This run uses the ASAP7 PDK with modified .lib files. The gates' delay, capacitance and power values were changed, so the results differ from those of the original ASAP7. The other PDK files (.lef, .gds, wire RC) are unchanged.

`src/rtl/pipeline_ctrl_pkg.sv`:
```
// ---------------------------------------------------------------------------
// pipeline_ctrl_pkg
// Shared definitions for the five-stage pipeline hazard controller.
//   - forward-select encodings used by the EX-stage operand muxes
//   - resultSrc encoding that marks a load in EX
//   - state type of the multi-cycle (mul/div) occupancy FSM
//   - regHit helper: a write to rd is visible to a read of rs, never for x0
// ---------------------------------------------------------------------------
package pipeline_ctrl_pkg;

   // Operand select for the EX-stage ALU inputs
   localparam logic [1:0] FWD_RF  = 2'b00;
   localparam logic [1:0] FWD_WB  = 2'b01;
   localparam logic [1:0] FWD_MEM = 2'b10;

   // resultSrc value carried by a load instruction
   localparam logic [1:0] RESULT_SRC_LOAD = 2'b01;

   // Width of the multi-cycle down-counter (covers MD_LAT up to 64)
   localparam int MD_CNT_W = 6;

   typedef enum logic {
      ST_RUN     = 1'b0,
      ST_MD_BUSY = 1'b1
   } mdState_t;

   // x0 is hard-wired to zero, so it can never create a dependency
   function automatic logic regHit(input logic [4:0] rd, input logic [4:0] rs);
      return (rd != 5'd0) && (rd == rs);
   endfunction

endpackage

```
`src/rtl/pipeline_ctrl_if.sv`:
```
// ---------------------------------------------------------------------------
// pipeline_ctrl_if
// Bundle of signals exchanged between the datapath and the hazard controller.
//   master : datapath side, drives register/stage info, receives controls
//   slave  : controller side, receives register/stage info, drives controls
// Datapath -> controller:
//   Rs1D, Rs2D       decode-stage source registers
//   Rs1E, Rs2E, RdE  ID/EX source and destination registers
//   resultSrcE       result source of EX instruction (01 = load)
//   pcSrcE           taken branch / jump resolved in EX
//   mdStartE         EX instruction is a multi-cycle op
//   RdM, regWriteM   MEM-stage writeback info
//   RdW, regWriteW   WB-stage writeback info
// Controller -> datapath:
//   stallF/D/E       hold PC, IF/ID, ID/EX
//   flushD/E/M       bubble IF/ID, ID/EX, EX/MEM
//   forwardAE/BE     ALU operand selects
//   mdBusy, mdDone   multi-cycle op status
// ---------------------------------------------------------------------------
interface pipeline_ctrl_if;

   logic [4:0] Rs1D;
   logic [4:0] Rs2D;
   logic [4:0] Rs1E;
   logic [4:0] Rs2E;
   logic [4:0] RdE;
   logic [1:0] resultSrcE;
   logic       pcSrcE;
   logic       mdStartE;
   logic [4:0] RdM;
   logic       regWriteM;
   logic [4:0] RdW;
   logic       regWriteW;

   logic       stallF;
   logic       stallD;
   logic       stallE;
   logic       flushD;
   logic       flushE;
   logic       flushM;
   logic [1:0] forwardAE;
   logic [1:0] forwardBE;
   logic       mdBusy;
   logic       mdDone;

   modport master (
      output Rs1D, Rs2D, Rs1E, Rs2E, RdE, resultSrcE, pcSrcE, mdStartE,
             RdM, regWriteM, RdW, regWriteW,
      input  stallF, stallD, stallE, flushD, flushE, flushM,
             forwardAE, forwardBE, mdBusy, mdDone
   );

   modport slave (
      input  Rs1D, Rs2D, Rs1E, Rs2E, RdE, resultSrcE, pcSrcE, mdStartE,
             RdM, regWriteM, RdW, regWriteW,
      output stallF, stallD, stallE, flushD, flushE, flushM,
             forwardAE, forwardBE, mdBusy, mdDone
   );

endinterface

```
`src/rtl/pipeline_ctrl_fwd_sel.sv`:
```
// ---------------------------------------------------------------------------
// fwd_sel
// Forward-select for one EX-stage ALU operand. The youngest producer (MEM)
// wins over WB so the operand always sees the most recent write.
//   i_rs          source register of the operand in EX
//   i_rdM         destination register in MEM
//   i_regWriteM   MEM instruction writes the register file
//   i_rdW         destination register in WB
//   i_regWriteW   WB instruction writes the register file
//   o_fwd         FWD_MEM / FWD_WB / FWD_RF
// ---------------------------------------------------------------------------
module fwd_sel
   import pipeline_ctrl_pkg::*;
(
   input  logic [4:0] i_rs,
   input  logic [4:0] i_rdM,
   input  logic       i_regWriteM,
   input  logic [4:0] i_rdW,
   input  logic       i_regWriteW,
   output logic [1:0] o_fwd
);

   // Priority select: MEM result is newer than the WB result
   always_comb begin
      o_fwd = FWD_RF;
      if (i_regWriteM && regHit(i_rdM, i_rs)) begin
         o_fwd = FWD_MEM;
      end else if (i_regWriteW && regHit(i_rdW, i_rs)) begin
         o_fwd = FWD_WB;
      end
   end

endmodule

```
`src/rtl/pipeline_ctrl.sv`:
```
// ---------------------------------------------------------------------------
// pipeline_ctrl
// Hazard controller for a five-stage pipeline with a multi-cycle mul/div
// unit in EX. Produces stall/flush controls, operand forwarding selects and
// the multi-cycle occupancy status.
//   MD_LAT  EX cycles occupied by a mul/div op (2..64)
//   clk     rising-edge clock
//   rst     synchronous reset, active low
//   hz      pipeline_ctrl_if.slave bundle (stage info in, controls out)
// While rst is low every control output is forced to its idle value.
// ---------------------------------------------------------------------------
module pipeline_ctrl
   import pipeline_ctrl_pkg::*;
#(
   parameter int MD_LAT = 32
) (
   input  logic             clk,
   input  logic             rst,
   pipeline_ctrl_if.slave   hz
);

   // The RUN cycle that launches the op counts as the first of MD_LAT
   // cycles, and the counter reaching zero marks the last one.
   localparam logic [MD_CNT_W-1:0] MD_CNT_INIT = MD_CNT_W'(MD_LAT - 2);

   mdState_t            r_state;
   logic [MD_CNT_W-1:0] r_mdCnt;

   mdState_t            w_nextState;
   logic [MD_CNT_W-1:0] w_nextMdCnt;
   logic                w_lwStall;
   logic [1:0]          w_fwdA;
   logic [1:0]          w_fwdB;

   logic                w_stallF;
   logic                w_stallD;
   logic                w_stallE;
   logic                w_flushD;
   logic                w_flushE;
   logic                w_flushM;
   logic                w_mdBusy;
   logic                w_mdDone;

   // Operand A reads Rs1E, operand B reads Rs2E
   fwd_sel u_fwdA (
      .i_rs        (hz.Rs1E),
      .i_rdM       (hz.RdM),
      .i_regWriteM (hz.regWriteM),
      .i_rdW       (hz.RdW),
      .i_regWriteW (hz.regWriteW),
      .o_fwd       (w_fwdA)
   );

   fwd_sel u_fwdB (
      .i_rs        (hz.Rs2E),
      .i_rdM       (hz.RdM),
      .i_regWriteM (hz.regWriteM),
      .i_rdW       (hz.RdW),
      .i_regWriteW (hz.regWriteW),
      .o_fwd       (w_fwdB)
   );

   // A load in EX whose destination the decode instruction reads must hold
   // decode one cycle and let a bubble into EX
   assign w_lwStall = (hz.resultSrcE == RESULT_SRC_LOAD) &&
                      (regHit(hz.RdE, hz.Rs1D) || regHit(hz.RdE, hz.Rs2D));

   // State register and occupancy counter; reset aborts any op in flight
   always_ff @(posedge clk) begin
      if (!rst) begin
         r_state <= ST_RUN;
         r_mdCnt <= '0;
      end else begin
         r_state <= w_nextState;
         r_mdCnt <= w_nextMdCnt;
      end
   end

   // Next-state and control outputs. In RUN the load-use and branch effects
   // are ORed together; a taken branch kills a multi-cycle op before it
   // starts. In MD_BUSY the EX instruction is frozen and only the counter
   // decides the controls. Reset overrides everything last.
   always_comb begin
      w_nextState = r_state;
      w_nextMdCnt = r_mdCnt;
      w_stallF    = 1'b0;
      w_stallD    = 1'b0;
      w_stallE    = 1'b0;
      w_flushD    = 1'b0;
      w_flushE    = 1'b0;
      w_flushM    = 1'b0;
      w_mdBusy    = 1'b0;
      w_mdDone    = 1'b0;

      case (r_state)
         ST_RUN: begin
            w_nextMdCnt = '0;
            if (w_lwStall) begin
               w_stallF = 1'b1;
               w_stallD = 1'b1;
               w_flushE = 1'b1;
            end
            if (hz.pcSrcE) begin
               w_flushD = 1'b1;
               w_flushE = 1'b1;
            end
            if (hz.mdStartE && !hz.pcSrcE) begin
               w_nextState = ST_MD_BUSY;
               w_nextMdCnt = MD_CNT_INIT;
               w_mdBusy    = 1'b1;
               w_stallF    = 1'b1;
               w_stallD    = 1'b1;
               w_stallE    = 1'b1;
               w_flushM    = 1'b1;
            end
         end

         ST_MD_BUSY: begin
            w_mdBusy = 1'b1;
            if (r_mdCnt != '0) begin
               w_nextMdCnt = r_mdCnt - 1'b1;
               w_stallF    = 1'b1;
               w_stallD    = 1'b1;
               w_stallE    = 1'b1;
               w_flushM    = 1'b1;
            end else begin
               w_nextState = ST_RUN;
               w_nextMdCnt = '0;
               w_mdDone    = 1'b1;
            end
         end

         default: begin
            w_nextState = ST_RUN;
            w_nextMdCnt = '0;
         end
      endcase

      if (!rst) begin
         w_stallF = 1'b0;
         w_stallD = 1'b0;
         w_stallE = 1'b0;
         w_flushD = 1'b0;
         w_flushE = 1'b0;
         w_flushM = 1'b0;
         w_mdBusy = 1'b0;
         w_mdDone = 1'b0;
      end
   end

   assign hz.stallF    = w_stallF;
   assign hz.stallD    = w_stallD;
   assign hz.stallE    = w_stallE;
   assign hz.flushD    = w_flushD;
   assign hz.flushE    = w_flushE;
   assign hz.flushM    = w_flushM;
   assign hz.mdBusy    = w_mdBusy;
   assign hz.mdDone    = w_mdDone;
   assign hz.forwardAE = rst ? w_fwdA : FWD_RF;
   assign hz.forwardBE = rst ? w_fwdB : FWD_RF;

endmodule

```
`src/flat_wrapper.sv`:
```
// flat-port wrapper written by rule: the top's interface ports become plain ports
module pipeline_ctrl_flat import pipeline_ctrl_pkg::*;
#(
   parameter int MD_LAT = 32
)
  (clk, rst, hz_Rs1D, hz_Rs2D, hz_Rs1E, hz_Rs2E, hz_RdE, hz_resultSrcE, hz_pcSrcE, hz_mdStartE, hz_RdM, hz_regWriteM, hz_RdW, hz_regWriteW, hz_stallF, hz_stallD, hz_stallE, hz_flushD, hz_flushE, hz_flushM, hz_forwardAE, hz_forwardBE, hz_mdBusy, hz_mdDone);
  pipeline_ctrl_if hz_i ();
  input  logic clk;
  input  logic rst;
  input wire logic [$bits(hz_i.Rs1D)-1:0] hz_Rs1D;
  input wire logic [$bits(hz_i.Rs2D)-1:0] hz_Rs2D;
  input wire logic [$bits(hz_i.Rs1E)-1:0] hz_Rs1E;
  input wire logic [$bits(hz_i.Rs2E)-1:0] hz_Rs2E;
  input wire logic [$bits(hz_i.RdE)-1:0] hz_RdE;
  input wire logic [$bits(hz_i.resultSrcE)-1:0] hz_resultSrcE;
  input wire logic [$bits(hz_i.pcSrcE)-1:0] hz_pcSrcE;
  input wire logic [$bits(hz_i.mdStartE)-1:0] hz_mdStartE;
  input wire logic [$bits(hz_i.RdM)-1:0] hz_RdM;
  input wire logic [$bits(hz_i.regWriteM)-1:0] hz_regWriteM;
  input wire logic [$bits(hz_i.RdW)-1:0] hz_RdW;
  input wire logic [$bits(hz_i.regWriteW)-1:0] hz_regWriteW;
  output wire logic [$bits(hz_i.stallF)-1:0] hz_stallF;
  output wire logic [$bits(hz_i.stallD)-1:0] hz_stallD;
  output wire logic [$bits(hz_i.stallE)-1:0] hz_stallE;
  output wire logic [$bits(hz_i.flushD)-1:0] hz_flushD;
  output wire logic [$bits(hz_i.flushE)-1:0] hz_flushE;
  output wire logic [$bits(hz_i.flushM)-1:0] hz_flushM;
  output wire logic [$bits(hz_i.forwardAE)-1:0] hz_forwardAE;
  output wire logic [$bits(hz_i.forwardBE)-1:0] hz_forwardBE;
  output wire logic [$bits(hz_i.mdBusy)-1:0] hz_mdBusy;
  output wire logic [$bits(hz_i.mdDone)-1:0] hz_mdDone;
  assign hz_i.Rs1D = hz_Rs1D;
  assign hz_i.Rs2D = hz_Rs2D;
  assign hz_i.Rs1E = hz_Rs1E;
  assign hz_i.Rs2E = hz_Rs2E;
  assign hz_i.RdE = hz_RdE;
  assign hz_i.resultSrcE = hz_resultSrcE;
  assign hz_i.pcSrcE = hz_pcSrcE;
  assign hz_i.mdStartE = hz_mdStartE;
  assign hz_i.RdM = hz_RdM;
  assign hz_i.regWriteM = hz_regWriteM;
  assign hz_i.RdW = hz_RdW;
  assign hz_i.regWriteW = hz_regWriteW;
  assign hz_stallF = hz_i.stallF;
  assign hz_stallD = hz_i.stallD;
  assign hz_stallE = hz_i.stallE;
  assign hz_flushD = hz_i.flushD;
  assign hz_flushE = hz_i.flushE;
  assign hz_flushM = hz_i.flushM;
  assign hz_forwardAE = hz_i.forwardAE;
  assign hz_forwardBE = hz_i.forwardBE;
  assign hz_mdBusy = hz_i.mdBusy;
  assign hz_mdDone = hz_i.mdDone;
  pipeline_ctrl #(.MD_LAT(MD_LAT)) u_core (.clk(clk), .rst(rst), .hz(hz_i));
endmodule
```
`config.mk`:
```
export PLATFORM = asap7
export DESIGN_NAME = pipeline_ctrl_flat
export DESIGN_NICKNAME = d
export VERILOG_FILES = /design/src/rtl/pipeline_ctrl_pkg.sv /design/src/rtl/pipeline_ctrl_if.sv /design/src/rtl/pipeline_ctrl_fwd_sel.sv /design/src/rtl/pipeline_ctrl.sv /design/src/flat_wrapper.sv
export SDC_FILE = /design/constraint.sdc
export NUM_CORES = 1
export LEC_CHECK = 0
export BC_NLDM_LIB_FILES = /design/modified/asap7sc7p5t_AO_RVT_FF_nldm_211120.lib /design/modified/asap7sc7p5t_INVBUF_RVT_FF_nldm_220122.lib /design/modified/asap7sc7p5t_OA_RVT_FF_nldm_211120.lib /design/modified/asap7sc7p5t_SIMPLE_RVT_FF_nldm_211120.lib /design/modified/asap7sc7p5t_SEQ_RVT_FF_nldm_220123.lib
export BUFFER_PORTS_ARGS = -buffer_cell BUFx4_ASAP7_75t_R
export CAP_MARGIN = 25
export CORE_MARGIN = 1.2
export CORE_UTILIZATION = 51
export CORNER = BC
export CTS_CLUSTER_DIAMETER = 15
export DETAILED_ROUTE_END_ITERATION = 6
export PLACE_DENSITY = 0.87
export SYNTH_ARGS = -nofsm -noshare
export SYNTH_HDL_FRONTEND = slang
export SYNTH_HIERARCHICAL = 1
export SYNTH_MINIMUM_KEEP_SIZE = 0
export SYNTH_SLANG_ARGS = --single-unit
```
`constraint.sdc`:
```
# times in ps, capacitances in fF
create_clock -name clk -period 350 [get_ports clk]
set_input_delay 17.5 -clock clk [delete_from_list [all_inputs] [get_ports clk]]
set_output_delay 17.5 -clock clk [all_outputs]
set_load 1 [all_outputs]
```
`asap7_excerpts/config.mk`:
```
# Excerpt of asap7/config.mk
# A value set with ?= is a default, which the design's own settings replace.
export DONT_USE_CELLS          = *x1p*_ASAP7* *xp*_ASAP7*
export DONT_USE_CELLS          += SDF* ICG*
export PLACE_DENSITY ?= 0.60
export MIN_ROUTING_LAYER       ?= M2
export MIN_CLK_ROUTING_LAYER   ?= M4
export MAX_ROUTING_LAYER       ?= M7
```
`asap7_excerpts/tech.lef`:
```
# Excerpt of asap7/lef/asap7_tech_1x_201209.lef
LAYER M1
  TYPE ROUTING ;
  DIRECTION VERTICAL ;
  PITCH 0.036 ;
  WIDTH 0.018 ;
END M1
LAYER M2
  TYPE ROUTING ;
  DIRECTION HORIZONTAL ;
  WIDTH 0.018 ;
  PITCH 0.045 0.036 ;
END M2
LAYER M3
  TYPE ROUTING ;
  DIRECTION VERTICAL ;
  PITCH 0.036 ;
  WIDTH 0.018 ;
END M3
LAYER M4
  TYPE ROUTING ;
  DIRECTION HORIZONTAL ;
  PITCH 0.048 ;
  WIDTH 0.024 ;
END M4
LAYER M5
  TYPE ROUTING ;
  DIRECTION VERTICAL ;
  PITCH 0.048 ;
  WIDTH 0.024 ;
END M5
LAYER M6
  TYPE ROUTING ;
  DIRECTION HORIZONTAL ;
  PITCH 0.064 ;
  WIDTH 0.032 ;
END M6
LAYER M7
  TYPE ROUTING ;
  DIRECTION VERTICAL ;
  PITCH 0.064 ;
  WIDTH 0.032 ;
  TYPE ROUTING ;
  DIRECTION VERTICAL ;
END M7
# Excerpt of asap7/lef/asap7sc7p5t_28_R_1x_220121a.lef
SITE asap7sc7p5t
  CLASS CORE ;
  SIZE 0.054 BY 0.270 ;
END asap7sc7p5t
```
`asap7_excerpts/setRC.tcl`:
```
# Excerpt of asap7/setRC.tcl
# kohm/um and fF/um, for estimates until the routed wires are extracted.
set_layer_rc -layer M2 -resistance 4.62311E-02 -capacitance 1.84542E-01
set_layer_rc -layer M3 -resistance 3.63251E-02 -capacitance 1.53955E-01
set_layer_rc -layer M4 -resistance 2.03083E-02 -capacitance 1.89434E-01
set_layer_rc -layer M5 -resistance 1.93005E-02 -capacitance 1.71593E-01
set_layer_rc -layer M6 -resistance 1.18619E-02 -capacitance 1.76146E-01
set_layer_rc -layer M7 -resistance 1.25311E-02 -capacitance 1.47030E-01
set_wire_rc -signal -resistance 3.23151E-02 -capacitance 1.73323E-01
set_wire_rc -clock -resistance 5.13971E-02 -capacitance 1.44549E-01
```
`asap7_excerpts/modified/cells.lib`:
```
/* modified .lib: these are not the original PDK's values */
/* An excerpt, not the whole library; the values are the modified ones that the flow read. Cells:
   for some kinds of gate, the type with the most total area after synthesis of the first run. It
   also covers part of the worst setup path after layout of the first run. Delay tables are given
   for some arcs of that path, cut to the rows and columns near its slews and loads. Where several
   tables fit an arc's edges, the slowest sets its delay; tables that set no delay on this path are
   left out. Further tables are examples, with their first few index points only. Units and nominal
   conditions, the same in each file, are given once. Everything else is left out. */
/* /design/modified/asap7sc7p5t_AO_RVT_FF_nldm_211120.lib (modified) */
library (asap7sc7p5t_AO_RVT_FF_nldm_211120) {
  delay_model : table_lookup;
  capacitive_load_unit (1,ff);
  leakage_power_unit : "1pW";
  time_unit : "1ps";
  voltage_unit : "1V";
  nom_voltage : 0.77;
  lu_table_template (delay_template_7x7_x1) {
    variable_1 : input_net_transition;
    variable_2 : total_output_net_capacitance;
  }
  cell (AO21x1_ASAP7_75t_R) {
    area : 0.08748;
    leakage_power () {
      value : 91.8569;
    }
    pin (Y) {
      direction : output;
      function : "(A1 * A2) + (B)";
    }
    pin (A1) {
      direction : input;
      capacitance : 0.477406;
    }
    pin (A2) {
      direction : input;
      capacitance : 0.488313;
    }
    pin (B) {
      direction : input;
      capacitance : 0.488537;
    }
  }
  cell (AO31x2_ASAP7_75t_R) {
    area : 0.23328;
    pin (Y) {
      direction : output;
      function : "(A1 * A2 * A3) + (B)";
      timing () {
        related_pin : "B";
        timing_sense : positive_unate;
        timing_type : combinational;
        when : "(A1 * A2 * !A3)";
        cell_fall (delay_template_7x7_x1) {
          index_1 ("10, 20");
          index_2 ("1.44, 2.88, 5.76");
          values ( \
            "12.9631, 14.8375, 17.9884", \
            "15.3858, 17.1767, 20.2849" \
          );
        }
      }
    }
    pin (A1) {
      direction : input;
      capacitance : 0.95219;
    }
    pin (A2) {
      direction : input;
      capacitance : 0.891406;
    }
    pin (A3) {
      direction : input;
      capacitance : 0.883652;
    }
    pin (B) {
      direction : input;
      capacitance : 0.766898;
    }
  }
}
/* /design/modified/asap7sc7p5t_INVBUF_RVT_FF_nldm_220122.lib (modified) */
library (asap7sc7p5t_INVBUF_RVT_FF_nldm_211120) {
  lu_table_template (delay_template_7x7_x1) {
    variable_1 : input_net_transition;
    variable_2 : total_output_net_capacitance;
  }
  cell (BUFx2_ASAP7_75t_R) {
    area : 0.0729;
    leakage_power () {
      value : 113.072;
    }
    pin (Y) {
      direction : output;
      function : "A";
    }
    pin (A) {
      direction : input;
      capacitance : 0.450093;
    }
  }
  cell (BUFx4_ASAP7_75t_R) {
    area : 0.10206;
    pin (Y) {
      direction : output;
      function : "A";
      timing () {
        related_pin : "A";
        timing_sense : positive_unate;
        timing_type : combinational;
        cell_fall (delay_template_7x7_x1) {
          index_1 ("5, 10");
          index_2 ("2.88, 5.76, 11.52");
          values ( \
            "17.9999, 20.4368, 24.4825", \
            "19.4303, 21.9118, 25.9721" \
          );
        }
      }
    }
    pin (A) {
      direction : input;
      capacitance : 0.453933;
    }
  }
  cell (INVx1_ASAP7_75t_R) {
    area : 0.04374;
    leakage_power () {
      value : 27.7238;
    }
    pin (Y) {
      direction : output;
      function : "!A";
      timing () {
        related_pin : "A";
        timing_sense : negative_unate;
        timing_type : combinational;
        cell_rise (delay_template_7x7_x1) {
          index_1 ("5, 10");
          index_2 ("0.72, 1.44");
          values ( \
            "3.75808, 5.18704", \
            "4.82754, 6.40386" \
          );
        }
      }
    }
    pin (A) {
      direction : input;
      capacitance : 0.635856;
    }
  }
}
/* /design/modified/asap7sc7p5t_OA_RVT_FF_nldm_211120.lib (modified) */
library (asap7sc7p5t_OA_RVT_FF_nldm_211120) {
  lu_table_template (delay_template_7x7_x1) {
    variable_1 : input_net_transition;
    variable_2 : total_output_net_capacitance;
  }
  cell (OA211x2_ASAP7_75t_R) {
    area : 0.11664;
    pin (Y) {
      direction : output;
      function : "(A1 * B * C) + (A2 * B * C)";
      timing () {
        related_pin : "A2";
        timing_sense : positive_unate;
        timing_type : combinational;
        cell_fall (delay_template_7x7_x1) {
          index_1 ("5, 10");
          index_2 ("2.88, 5.76");
          values ( \
            "15.7872, 18.651", \
            "16.5965, 19.464" \
          );
        }
      }
    }
    pin (A1) {
      direction : input;
      capacitance : 0.535754;
    }
    pin (A2) {
      direction : input;
      capacitance : 0.564715;
    }
    pin (B) {
      direction : input;
      capacitance : 0.432647;
    }
    pin (C) {
      direction : input;
      capacitance : 0.442788;
    }
  }
  cell (OA21x2_ASAP7_75t_R) {
    area : 0.10206;
    leakage_power () {
      value : 174.038;
    }
    pin (Y) {
      direction : output;
      function : "(A1 * B) + (A2 * B)";
    }
    pin (A1) {
      direction : input;
      capacitance : 0.612173;
    }
    pin (A2) {
      direction : input;
      capacitance : 0.642005;
    }
    pin (B) {
      direction : input;
      capacitance : 0.629958;
    }
  }
}
/* /design/modified/asap7sc7p5t_SIMPLE_RVT_FF_nldm_211120.lib (modified) */
library (asap7sc7p5t_SIMPLE_RVT_FF_nldm_250407) {
  lu_table_template (delay_template_7x7) {
    variable_1 : input_net_transition;
    variable_2 : total_output_net_capacitance;
  }
  power_lut_template (power_template_7x7) {
    variable_1 : input_transition_time;
    variable_2 : total_output_net_capacitance;
  }
  cell (AND2x2_ASAP7_75t_R) {
    area : 0.08748;
    cell_leakage_power : 70.3699;
    leakage_power () {
      value : 70.3699;
    }
    pin (Y) {
      direction : output;
      function : "(A * B)";
      internal_power () {
        related_pin : "B";
        rise_power (power_template_7x7) {
          index_1 ("5, 10, 20");
          index_2 ("1.44, 2.88");
          values ( \
            "0.473529, 0.489342", \
            "0.466368, 0.48019", \
            "0.457357, 0.465907" \
          );
        }
      }
    }
    pin (A) {
      direction : input;
      capacitance : 0.424145;
    }
    pin (B) {
      direction : input;
      capacitance : 0.432758;
    }
  }
  cell (AND5x1_ASAP7_75t_R) {
    area : 0.11664;
    pin (Y) {
      direction : output;
      function : "(A * B * C * D * E)";
      timing () {
        related_pin : "D";
        timing_sense : positive_unate;
        timing_type : combinational;
        cell_rise (delay_template_7x7) {
          index_1 ("20, 40, 80");
          index_2 ("5.76, 11.52, 23.04");
          values ( \
            "31.9548, 43.2528, 64.8975", \
            "33.4595, 44.7959, 66.4441", \
            "35.635, 47.0904, 68.8494" \
          );
        }
      }
    }
    pin (A) {
      direction : input;
      capacitance : 0.424336;
    }
    pin (B) {
      direction : input;
      capacitance : 0.390779;
    }
    pin (C) {
      direction : input;
      capacitance : 0.389719;
    }
    pin (D) {
      direction : input;
      capacitance : 0.389478;
    }
    pin (E) {
      direction : input;
      capacitance : 0.420304;
    }
  }
  cell (NAND2x1_ASAP7_75t_R) {
    area : 0.08748;
    cell_leakage_power : 59.1485;
    leakage_power () {
      value : 59.1485;
    }
    pin (Y) {
      direction : output;
      function : "(!A) + (!B)";
      timing () {
        related_pin : "B";
        timing_sense : negative_unate;
        timing_type : combinational;
        cell_fall (delay_template_7x7) {
          index_1 ("10, 20, 40");
          index_2 ("1.44, 2.88");
          values ( \
            "4.66717, 6.41851", \
            "5.77603, 8.0178", \
            "7.12118, 10.0865" \
          );
        }
      }
    }
    pin (A) {
      direction : input;
      capacitance : 0.895553;
    }
    pin (B) {
      direction : input;
      capacitance : 0.896856;
    }
  }
  cell (NOR2x2_ASAP7_75t_R) {
    area : 0.1458;
    cell_leakage_power : 110.098;
    leakage_power () {
      value : 110.098;
    }
    pin (Y) {
      direction : output;
      function : "(!A * !B)";
      timing () {
        related_pin : "A";
        timing_sense : negative_unate;
        timing_type : combinational;
        cell_rise (delay_template_7x7) {
          index_1 ("5, 10");
          index_2 ("1.44, 2.88, 5.76");
          values ( \
            "3.61974, 4.64169, 6.63714", \
            "4.25669, 5.3142, 7.32179" \
          );
        }
      }
    }
    pin (A) {
      direction : input;
      capacitance : 1.56015;
    }
    pin (B) {
      direction : input;
      capacitance : 1.64767;
    }
  }
  cell (OR4x1_ASAP7_75t_R) {
    area : 0.10206;
    cell_leakage_power : 49.8518;
    leakage_power () {
      value : 49.8518;
    }
    pin (Y) {
      direction : output;
      function : "(A) + (B) + (C) + (D)";
      timing () {
        related_pin : "A";
        timing_sense : positive_unate;
        timing_type : combinational;
        cell_rise (delay_template_7x7) {
          index_1 ("5, 10, 20");
          index_2 ("0.72, 1.44");
          values ( \
            "8.15597, 9.83996", \
            "9.32132, 11.0073", \
            "10.9277, 12.6473" \
          );
        }
      }
    }
    pin (A) {
      direction : input;
      capacitance : 0.446712;
    }
    pin (B) {
      direction : input;
      capacitance : 0.417279;
    }
    pin (C) {
      direction : input;
      capacitance : 0.416387;
    }
    pin (D) {
      direction : input;
      capacitance : 0.428701;
    }
  }
  cell (XNOR2x2_ASAP7_75t_R) {
    area : 0.16038;
    cell_leakage_power : 121.948;
    leakage_power () {
      value : 121.948;
    }
    pin (Y) {
      direction : output;
      function : "(A * B) + (!A * !B)";
      timing () {
        related_pin : "A";
        timing_sense : non_unate;
        timing_type : combinational;
        cell_rise (delay_template_7x7) {
          index_1 ("5, 10, 20");
          index_2 ("1.44, 2.88");
          values ( \
            "15.1368, 16.792", \
            "15.9802, 17.6394", \
            "17.4564, 19.1134" \
          );
        }
      }
      internal_power () {
        related_pin : "B";
        rise_power (power_template_7x7) {
          index_1 ("5, 10");
          index_2 ("1.44, 2.88, 5.76");
          values ( \
            "0.755943, 0.767873, 0.777998", \
            "0.748722, 0.759938, 0.770682" \
          );
        }
      }
    }
    pin (A) {
      direction : input;
      capacitance : 0.887437;
    }
    pin (B) {
      direction : input;
      capacitance : 0.831759;
    }
  }
}
/* /design/modified/asap7sc7p5t_SEQ_RVT_FF_nldm_220123.lib (modified) */
library (asap7sc7p5t_SEQ_RVT_FF_nldm_220123) {
  lu_table_template (delay_template_7x7) {
    variable_1 : input_net_transition;
    variable_2 : total_output_net_capacitance;
  }
  power_lut_template (passive_power_template_7x1) {
    variable_1 : input_transition_time;
  }
  cell (DFFHQNx1_ASAP7_75t_R) {
    area : 0.2916;
    leakage_power () {
      value : 116.037;
    }
    pin (QN) {
      direction : output;
      function : "IQN";
      timing () {
        related_pin : "CLK";
        timing_sense : non_unate;
        timing_type : rising_edge;
        cell_rise (delay_template_7x7) {
          index_1 ("5, 10");
          index_2 ("2.88, 5.76, 11.52");
          values ( \
            "39.9809, 48.5505, 63.5513", \
            "41.4279, 50.0167, 65.0299" \
          );
        }
      }
    }
    pin (CLK) {
      direction : input;
      capacitance : 0.370627;
      internal_power () {
        when : "(!D * !QN)";
        fall_power (passive_power_template_7x1) {
          index_1 ("5, 10");
          values ( \
            "0.47446, 0.47063" \
          );
        }
      }
    }
    pin (D) {
      direction : input;
      capacitance : 0.441158;
    }
    ff (IQN,IQNN) {
      clocked_on : "CLK";
      next_state : "!D";
    }
  }
}
```
Results with the modified .lib:
**Use of the excerpt's cells after synthesis of the first run**

Cells by type:

| library cell | number | area of all instances (um^2) |
|---|---|---|
| XNOR2x2 | 13 | 2.085 |
| DFFHQNx1 | 7 | 2.041 |
| AND2x2 | 9 | 0.787 |
| AO21x1 | 6 | 0.525 |
| NAND2x1 | 6 | 0.525 |
| OR4x1 | 5 | 0.510 |
| OA21x2 | 4 | 0.408 |
| AND5x1 | 3 | 0.350 |
| INVx1 | 7 | 0.306 |
| BUFx2 | 4 | 0.292 |
| NOR2x2 | 2 | 0.292 |
| AO31x2 | 1 | 0.233 |
| OA211x2 | 1 | 0.117 |
| types not in the excerpt (10) | 39 | 5.293 |
| all cells | 107 | 13.764 |

**Worst setup path after layout of the first run, arc by arc**

Extracted parasitics: loads include the wires, and delays are computed at the effective capacitance, not at the whole load.

- Path kind: reg2out
- Clock arrival at the launching flip-flop: 24.6 ps

Arcs:

| library cell | arc | edge in and out | input wire delay (ps) | slew at the input (ps) | load (fF) | cell delay (ps) |
|---|---|---|---|---|---|---|
| DFFHQNx1 | CLK to QN | rise to rise | 0.0 | 9.3 | 3.12 | 41.9 |
| AND5x1 | D to Y | rise to rise | 0.2 | 25.9 | 2.06 | 25.1 |
| NAND2x1 | B to Y | rise to fall | 0.2 | 14.1 | 1.94 | 5.7 |
| OA211x2 | A2 to Y | fall to fall | 0.2 | 8.1 | 4.75 | 17.9 |
| AO31x2 | B to Y | fall to fall | 0.5 | 13.0 | 1.10 | 13.2 |
| BUFx4 | A to Y | fall to fall | 0.1 | 4.9 | 1.21 | 16.6 |

- Data arrival time: 146.2 ps
- Required time: 332.5 ps
- Slack: 186.3 ps

Results with the modified .lib:
==> key figures, run 1 <==
Final layout
  • Most frequent cells in the layout: 54 x BUFx4, 13 x XNOR2x2, 10 x XOR2x2
  • Share of layout cells above drive strength 1: 63.5%
  • Layout net count: 203
  • Synth-to-Final Area Change: 46.7%
  • ANT cells: 0
  • Commonest non-fill, non-tap cell in the layout: BUFx4

Timing
  • Setup Skew: 1.14 ps
  • Fmax: 6.11 GHz
  • Post-route setup slack: 186 ps
  • Final period utilization: 46.8%
  • Relative slew slack: 87.8%
  • Worst slew pin tran: 39.0 ps
  • RSZ-0062 raised after global routing: no
  • Period minus WS final: 164 ps
  • Number of setup violations in the final report: 0
  • Final Max Slew Viols: 0
  • Setup total negative slack: 0 ps
  • Fin. Hold Viols: 0

Status
  • Status: complete, no violations

Synthesis
  • Yosys top cell by area: XNOR2x2
  • Number of synthesized register bits: 7
  • Post-synth top flop: DFFHQNx1
  • Synth Area per Inst: 0.129 um2
  • Cells after Synth: 107
  • Post-synth top area share: 15.1%
  • Netlist cell types: 23
  • Synth async-reset ratio: 0%
  • Synthesized Nets: 150
  • Synthesized area: 13.8 um2
  • Yosys Warn Count: 35
  • Sequential share of the synthesized area: 14.8%
  • Synth area leaders: XNOR2x2 15%, DFFHQNx1 15%, XOR2x2 12%, XNOR2x1 7.6%, AND2x2 5.7%

Route
  • Total number of vias: 1125
  • Initial drt markers: 1
  • DRT Wirelength: 329 um
  • DR DRC count: 0
  • WL/cell: 1.69 um
  • Detailed Routing Iterations Pass 1: 2
  • Vias per cell: 5.77
  • Final ANT Viol Nets: 0

Floorplan
  • Initial core utilization: 55.2%
  • Die W: 7.59 um
  • Number of I/O pins: 55
  • Row count: 18
  • Die area: 57.7 um2
  • Die height: 7.59 um
  • Core box area: 24.9 um2

Critical path
  • Cell chain of the critical path: AND5x1, NAND2x1, OA211x2, AO31x2, BUFx4
  • CP Max Fanout: 7
  • Critical path capture point type: output port
  • Max incr delay on CP: 42 ps
  • Crit path kind: reg2out
  • Crit start category: flop
  • CP startpoint: u_core/r_mdCnt[1]$_SDFF_PN0_
  • Critical-path top delay cell: DFFHQNx1
  • Worst Path Arrival: 146 ps
  • Worst R2R Start: u_core/r_state$_DFF_P_
  • WP data required: 333 ps

Placed design
  • Post-DP HPWL: 307 um
  • DP Worst Slack: 215 ps
  • RePlAce Congestion: 0.504
  • Port buffer count: 54

CTS
  • CTS clk-pin slew, worst paths: 9 ps
  • Worst skew pair latency: 25 ps
  • TritonCTS Buffers: 3
  • Htree depth: 1
  • Max Root-Sink Buffers: 2
  • TritonCTS clock tree: built
  • Clock sinks: 7
  • Post-CTS Resized: 0
  • Hold buffers post-CTS: 0
  • Root Buffer: BUFx2
  • Setup Buffers After CTS: 0

Pwr
  • Max VDD drop: 0.00271 V
  • Pwr/cell area: 5080 nW/um2
  • Leak: 14.2 nW

Global routing
  • Vias in the first global route: 1265
  • GRT Overall Usage: 7.30%
  • Largest net degree at the start of global routing: 13
  • GR Overflow Total: 0
  • First-pass GRT wire length: 546 um

Hold path
  • HP Class: in2reg
  • Hold Crit Start: rst

Job
  • Max Cap Viol: 0
final cells by class:
type                            instances  area (um2)
Multi-Input combinational cell         86        10.8
Sequential cell                         7        2.04
Clock buffer                            4       0.452
Timing Repair Buffer                   54        5.51
Tap cell                               36        1.05
Fill cell                             130        4.74
Inverter                                8       0.365
cell usage after synthesis (3+ instances only):
cell type  count
XNOR2x2       13
XOR2x2        10
AND2x2         9
AND3x1         8
DFFHQNx1       7
INVx1          7
AO21x1         6
NAND2x1        6
XNOR2x1        6
OR4x1          5
BUFx2          4
OA21x2         4
AND4x1         3
AND5x1         3
NOR2x1         3
OR5x1          3
state kept, by name, indices dropped and copies added (netlist names):
name,count
u_core/r_mdCnt,6
u_core/r_state,1
path summary, 6_finish.rpt:
| kind | end | slack [ps] | cells past startpoint |
|---|---|---|---|
| setup / recovery | hz_stallD | 186 | 5 |
| hold / removal | u_core/r_mdCnt[0]$_SDFF_PN0_ | 12 | 2 |
| setup reg to reg | u_core/r_mdCnt[3]$_SDFF_PN0_ | 245 | 4 |
| hold reg to reg | u_core/r_mdCnt[0]$_SDFF_PN0_ | 40 | 1 |
cells by family after synthesis:
logic type | after synthesis | share of synthesized area, %
buf+inv | 14 | 6.89
xor+xnor | 29 | 34.4
compound gates | 12 | 9.32
simple gates | 45 | 34.5
flops | 7 | 14.8
critical path: cells and delay by family, from the launching register on:
family | cells | cell delay, ps
flops | 1 | 42
compound gates | 2 | 31
buf+inv | 1 | 17
simple gates | 2 | 31
power by group:
| group | internal (mW) | switching, mW |
|---|---|---|
| registers | 0.0218 | 0.00241 |
| clock network | 0.0180 | 0.00989 |
| logic | 0.0299 | 0.0206 |
| total | 0.0697 | 0.0328 |
metrics by stage:
stage / cell area (um2) / total power [mW] / hold slack (ps) / util [%] / instances
final: 20.2 / 0.103 / 11.7 / 81.0 / 195
after CTS: 20.2 / 0.103 / 10.8 / 81.0 / 195
after global placement: 19.7 / 0.0738 / 37.7 / 79.2 / 191
after floorplan: 13.8 / 0.0555 / 26.8 / - / 107
after global routing: 20.2 / 0.107 / 11.3 / 81.0 / 195
after detailed placement: 19.7 / 0.0751 / 37.7 / 79.2 / 191
routing by layer:
layer / GRT usage (%) / up-vias / share of wire, % / routed length, um
M7: 0 / - / 0 / 0
M6: 0 / 0 / 0 / 0
M5: 3.94 / 0 / 9.4 / 31
M4: 3.91 / 27 / 12 / 38
M3: 15.4 / 86 / 46 / 152
M2: 12.5 / 546 / 32 / 106
M1: - / 466 / - / -
No activity file was read; power rests on OpenSTA's default activity.
==> inputs of run 2 (changes only) <==
CORE_UTILIZATION = 42   (was 51)
PLACE_DENSITY = 0.77   (was 0.87)
clock period = 139 ps   (was 350 ps; I/O delays follow)
Results with the modified .lib:
==> run 2 against run 1 <==
Clock-buffer cell count unchanged; non-clock buffer count increased by 9; sequential share of layout area decreased by 0.55 points; clock skew decreased by 0.26 ps; global-route usage decreased by 0.92 points; first-iteration DRC count decreased by 100%; combinational power increased to 2.8 times the previous value; flip-flop and latch count unchanged; setup slack got worse by 180 ps; total power increased to 2.6 times the previous value; largest cell class unchanged.
==> key figures, run 2 (synthesis gave the netlist of run 1 again) <==
Critical path
  • Crit start category: flop
  • WP data required: 132 ps
  • CP Max Fanout: 4
  • Crit path kind: reg2out
  • Critical-path top delay cell: DFFHQNx1
  • CP Buf/Inv Count: 1
  • Worst Path Arrival: 131 ps
  • Family with the most delay on the worst path: flip-flops
  • Cell chain of the critical path: AND5x2, NAND2x1, OA211x2, AO31x2, BUFx6f
  • Critical path capture point type: output port
  • Max incr delay on CP: 37 ps

Final layout
  • Area of the multi-input gates: 10.9 um2
  • Layout net count: 212
  • Sequential Area: 2.04 um2
  • ANT cells: 0
  • Commonest non-fill, non-tap cell in the layout: BUFx4
  • Non-Filler Instances: 208
  • Fillcell total: 166
  • Synth-to-Final Area Change: 55.1%
  • Biggest regs: u_core/r_mdCnt: 6 flops, u_core/r_state: 1 flops
  • Post-Route Utilization: 69.7%
  • Biggest register: u_core/r_mdCnt
  • Share of layout cells above drive strength 1: 66.1%
  • Design area: 21.3 um2
  • Max reg flops: 6
  • Most frequent cells in the layout: 52 x BUFx4, 13 x XNOR2x2, 10 x XOR2x2

Timing
  • Worst slew pin tran: 25.3 ps
  • Number of setup violations in the final report: 0
  • Relative slew slack: 92.1%
  • RSZ-0062 raised after global routing: yes
  • Fin Hold WS: 7.23 ps
  • Post-route setup slack: 1.28 ps
  • Setup Skew: 0.877 ps
  • Fin. Hold Viols: 0
  • Final Max Slew Viols: 0
  • Fmax: 7.26 GHz
  • Period minus WS final: 138 ps
  • Setup total negative slack: 0 ps
  • Final period utilization: 99.1%

Floorplan
  • Die height: 8.12 um
  • Row count: 20
  • Number of I/O pins: 55
  • Die area: 66.0 um2
  • Core box area: 30.6 um2
  • Die W: 8.12 um
  • Initial core utilization: 45.0%

Pwr
  • Max VDD drop: 0.00966 V
  • Leak: 15.7 nW
  • Pwr/cell area: 12500 nW/um2
  • Final Total Pwr: 0.268 mW

Route
  • WL M3: 159 um
  • Detailed Routing Iterations Pass 1: 1
  • WL/cell: 1.60 um
  • Initial drt markers: 0
  • DR DRC count: 0
  • Total number of vias: 1184
  • Final ANT Viol Nets: 0
  • DRT Wirelength: 333 um
  • DRT M2 WL: 103 um
  • Vias per cell: 5.69
  • M4 WL: 38 um

Global routing
  • GRT Overall Usage: 6.39%
  • Vias in the first global route: 1254
  • First-pass GRT wire length: 549 um
  • GR Overflow Total: 0
  • Largest net degree at the start of global routing: 13

CTS
  • Worst skew pair latency: 25 ps
  • Root Buffer: BUFx2
  • Htree depth: 1
  • Clock sinks: 7
  • TritonCTS clock tree: built
  • TritonCTS Buffers: 3
  • CTS clk-pin slew, worst paths: 9 ps
  • Max Root-Sink Buffers: 2

Placed design
  • RePlAce Congestion: 0.475
  • Placed insts: 198
  • DP Worst Slack: 16.8 ps
  • Port buffer count: 54
  • Post-DP HPWL: 292 um
  • DP Area: 20.1 um2

Job
  • Max Cap Viol: 0

Status
  • Status: complete, no violations

Hold path
  • HP Class: in2reg
## run 2: cell types whose count changed in the layout (fill, tap and decap cells not counted)
cell	delta
BUFx4	-2
AND5x1	-1
BUFx2	+1
AND5x2	+1
BUFx3	+8
BUFx6f	+2
## run 2: where the power goes
part	switching [mW]	internal, mW	total, mW
Sequential	0.00331	0.0549	0.0582
Combinational	0.0574	0.0826	0.140
Clock	0.0244	0.0452	0.0696
Total	0.0851	0.183	0.268
## run 2: path summary, 6_finish.rpt
path / start / end / slack, ps / cells after the start
max: u_core/r_mdCnt[4]$_SDFF_PN0_ / hz_stallF / 1 / 5
min reg2reg: u_core/r_state$_DFF_P_ / u_core/r_mdCnt[0]$_SDFF_PN0_ / 37 / 2
max reg2reg: u_core/r_mdCnt[1]$_SDFF_PN0_ / u_core/r_mdCnt[4]$_SDFF_PN0_ / 29 / 5
min: hz_mdStartE / u_core/r_mdCnt[1]$_SDFF_PN0_ / 7 / 3
## run 2: repair_timing
item                       4_1_cts  5_1_grt
pin swaps                        2        2
setup buffers                    5        0
hold endpoints to repair         0        1
hold buffers                     0        1
setup endpoints to repair        4        2
resized for setup                0        5
## run 2: area by class of cell
| type | count | share of cell area, % |
|---|---|---|
| clock buffers | 4 | 2.12 |
| flip-flops and latches | 7 | 9.56 |
| well taps | 40 | 5.46 |
| inverters | 8 | 1.71 |
| multi-input cells | 86 | 51.3 |
| repair buffers | 63 | 29.8 |
## run 2: routing by layer
metal	share of wire, %	global-route usage, %	up-vias
M7	0	0	-
M6	0	0	0
M5	9.3	3.97	0
M4	11	4.00	26
M3	48	12.9	84
M2	31	10.5	595
M1	-	-	479
## run 2: worst register-to-register path: stages (launching register included)
cell and delay [ps]:
DFFHQNx1 37, BUFx3 16, AND4x1 19, AND3x1 13
OR3x1 8, AND2x2 9
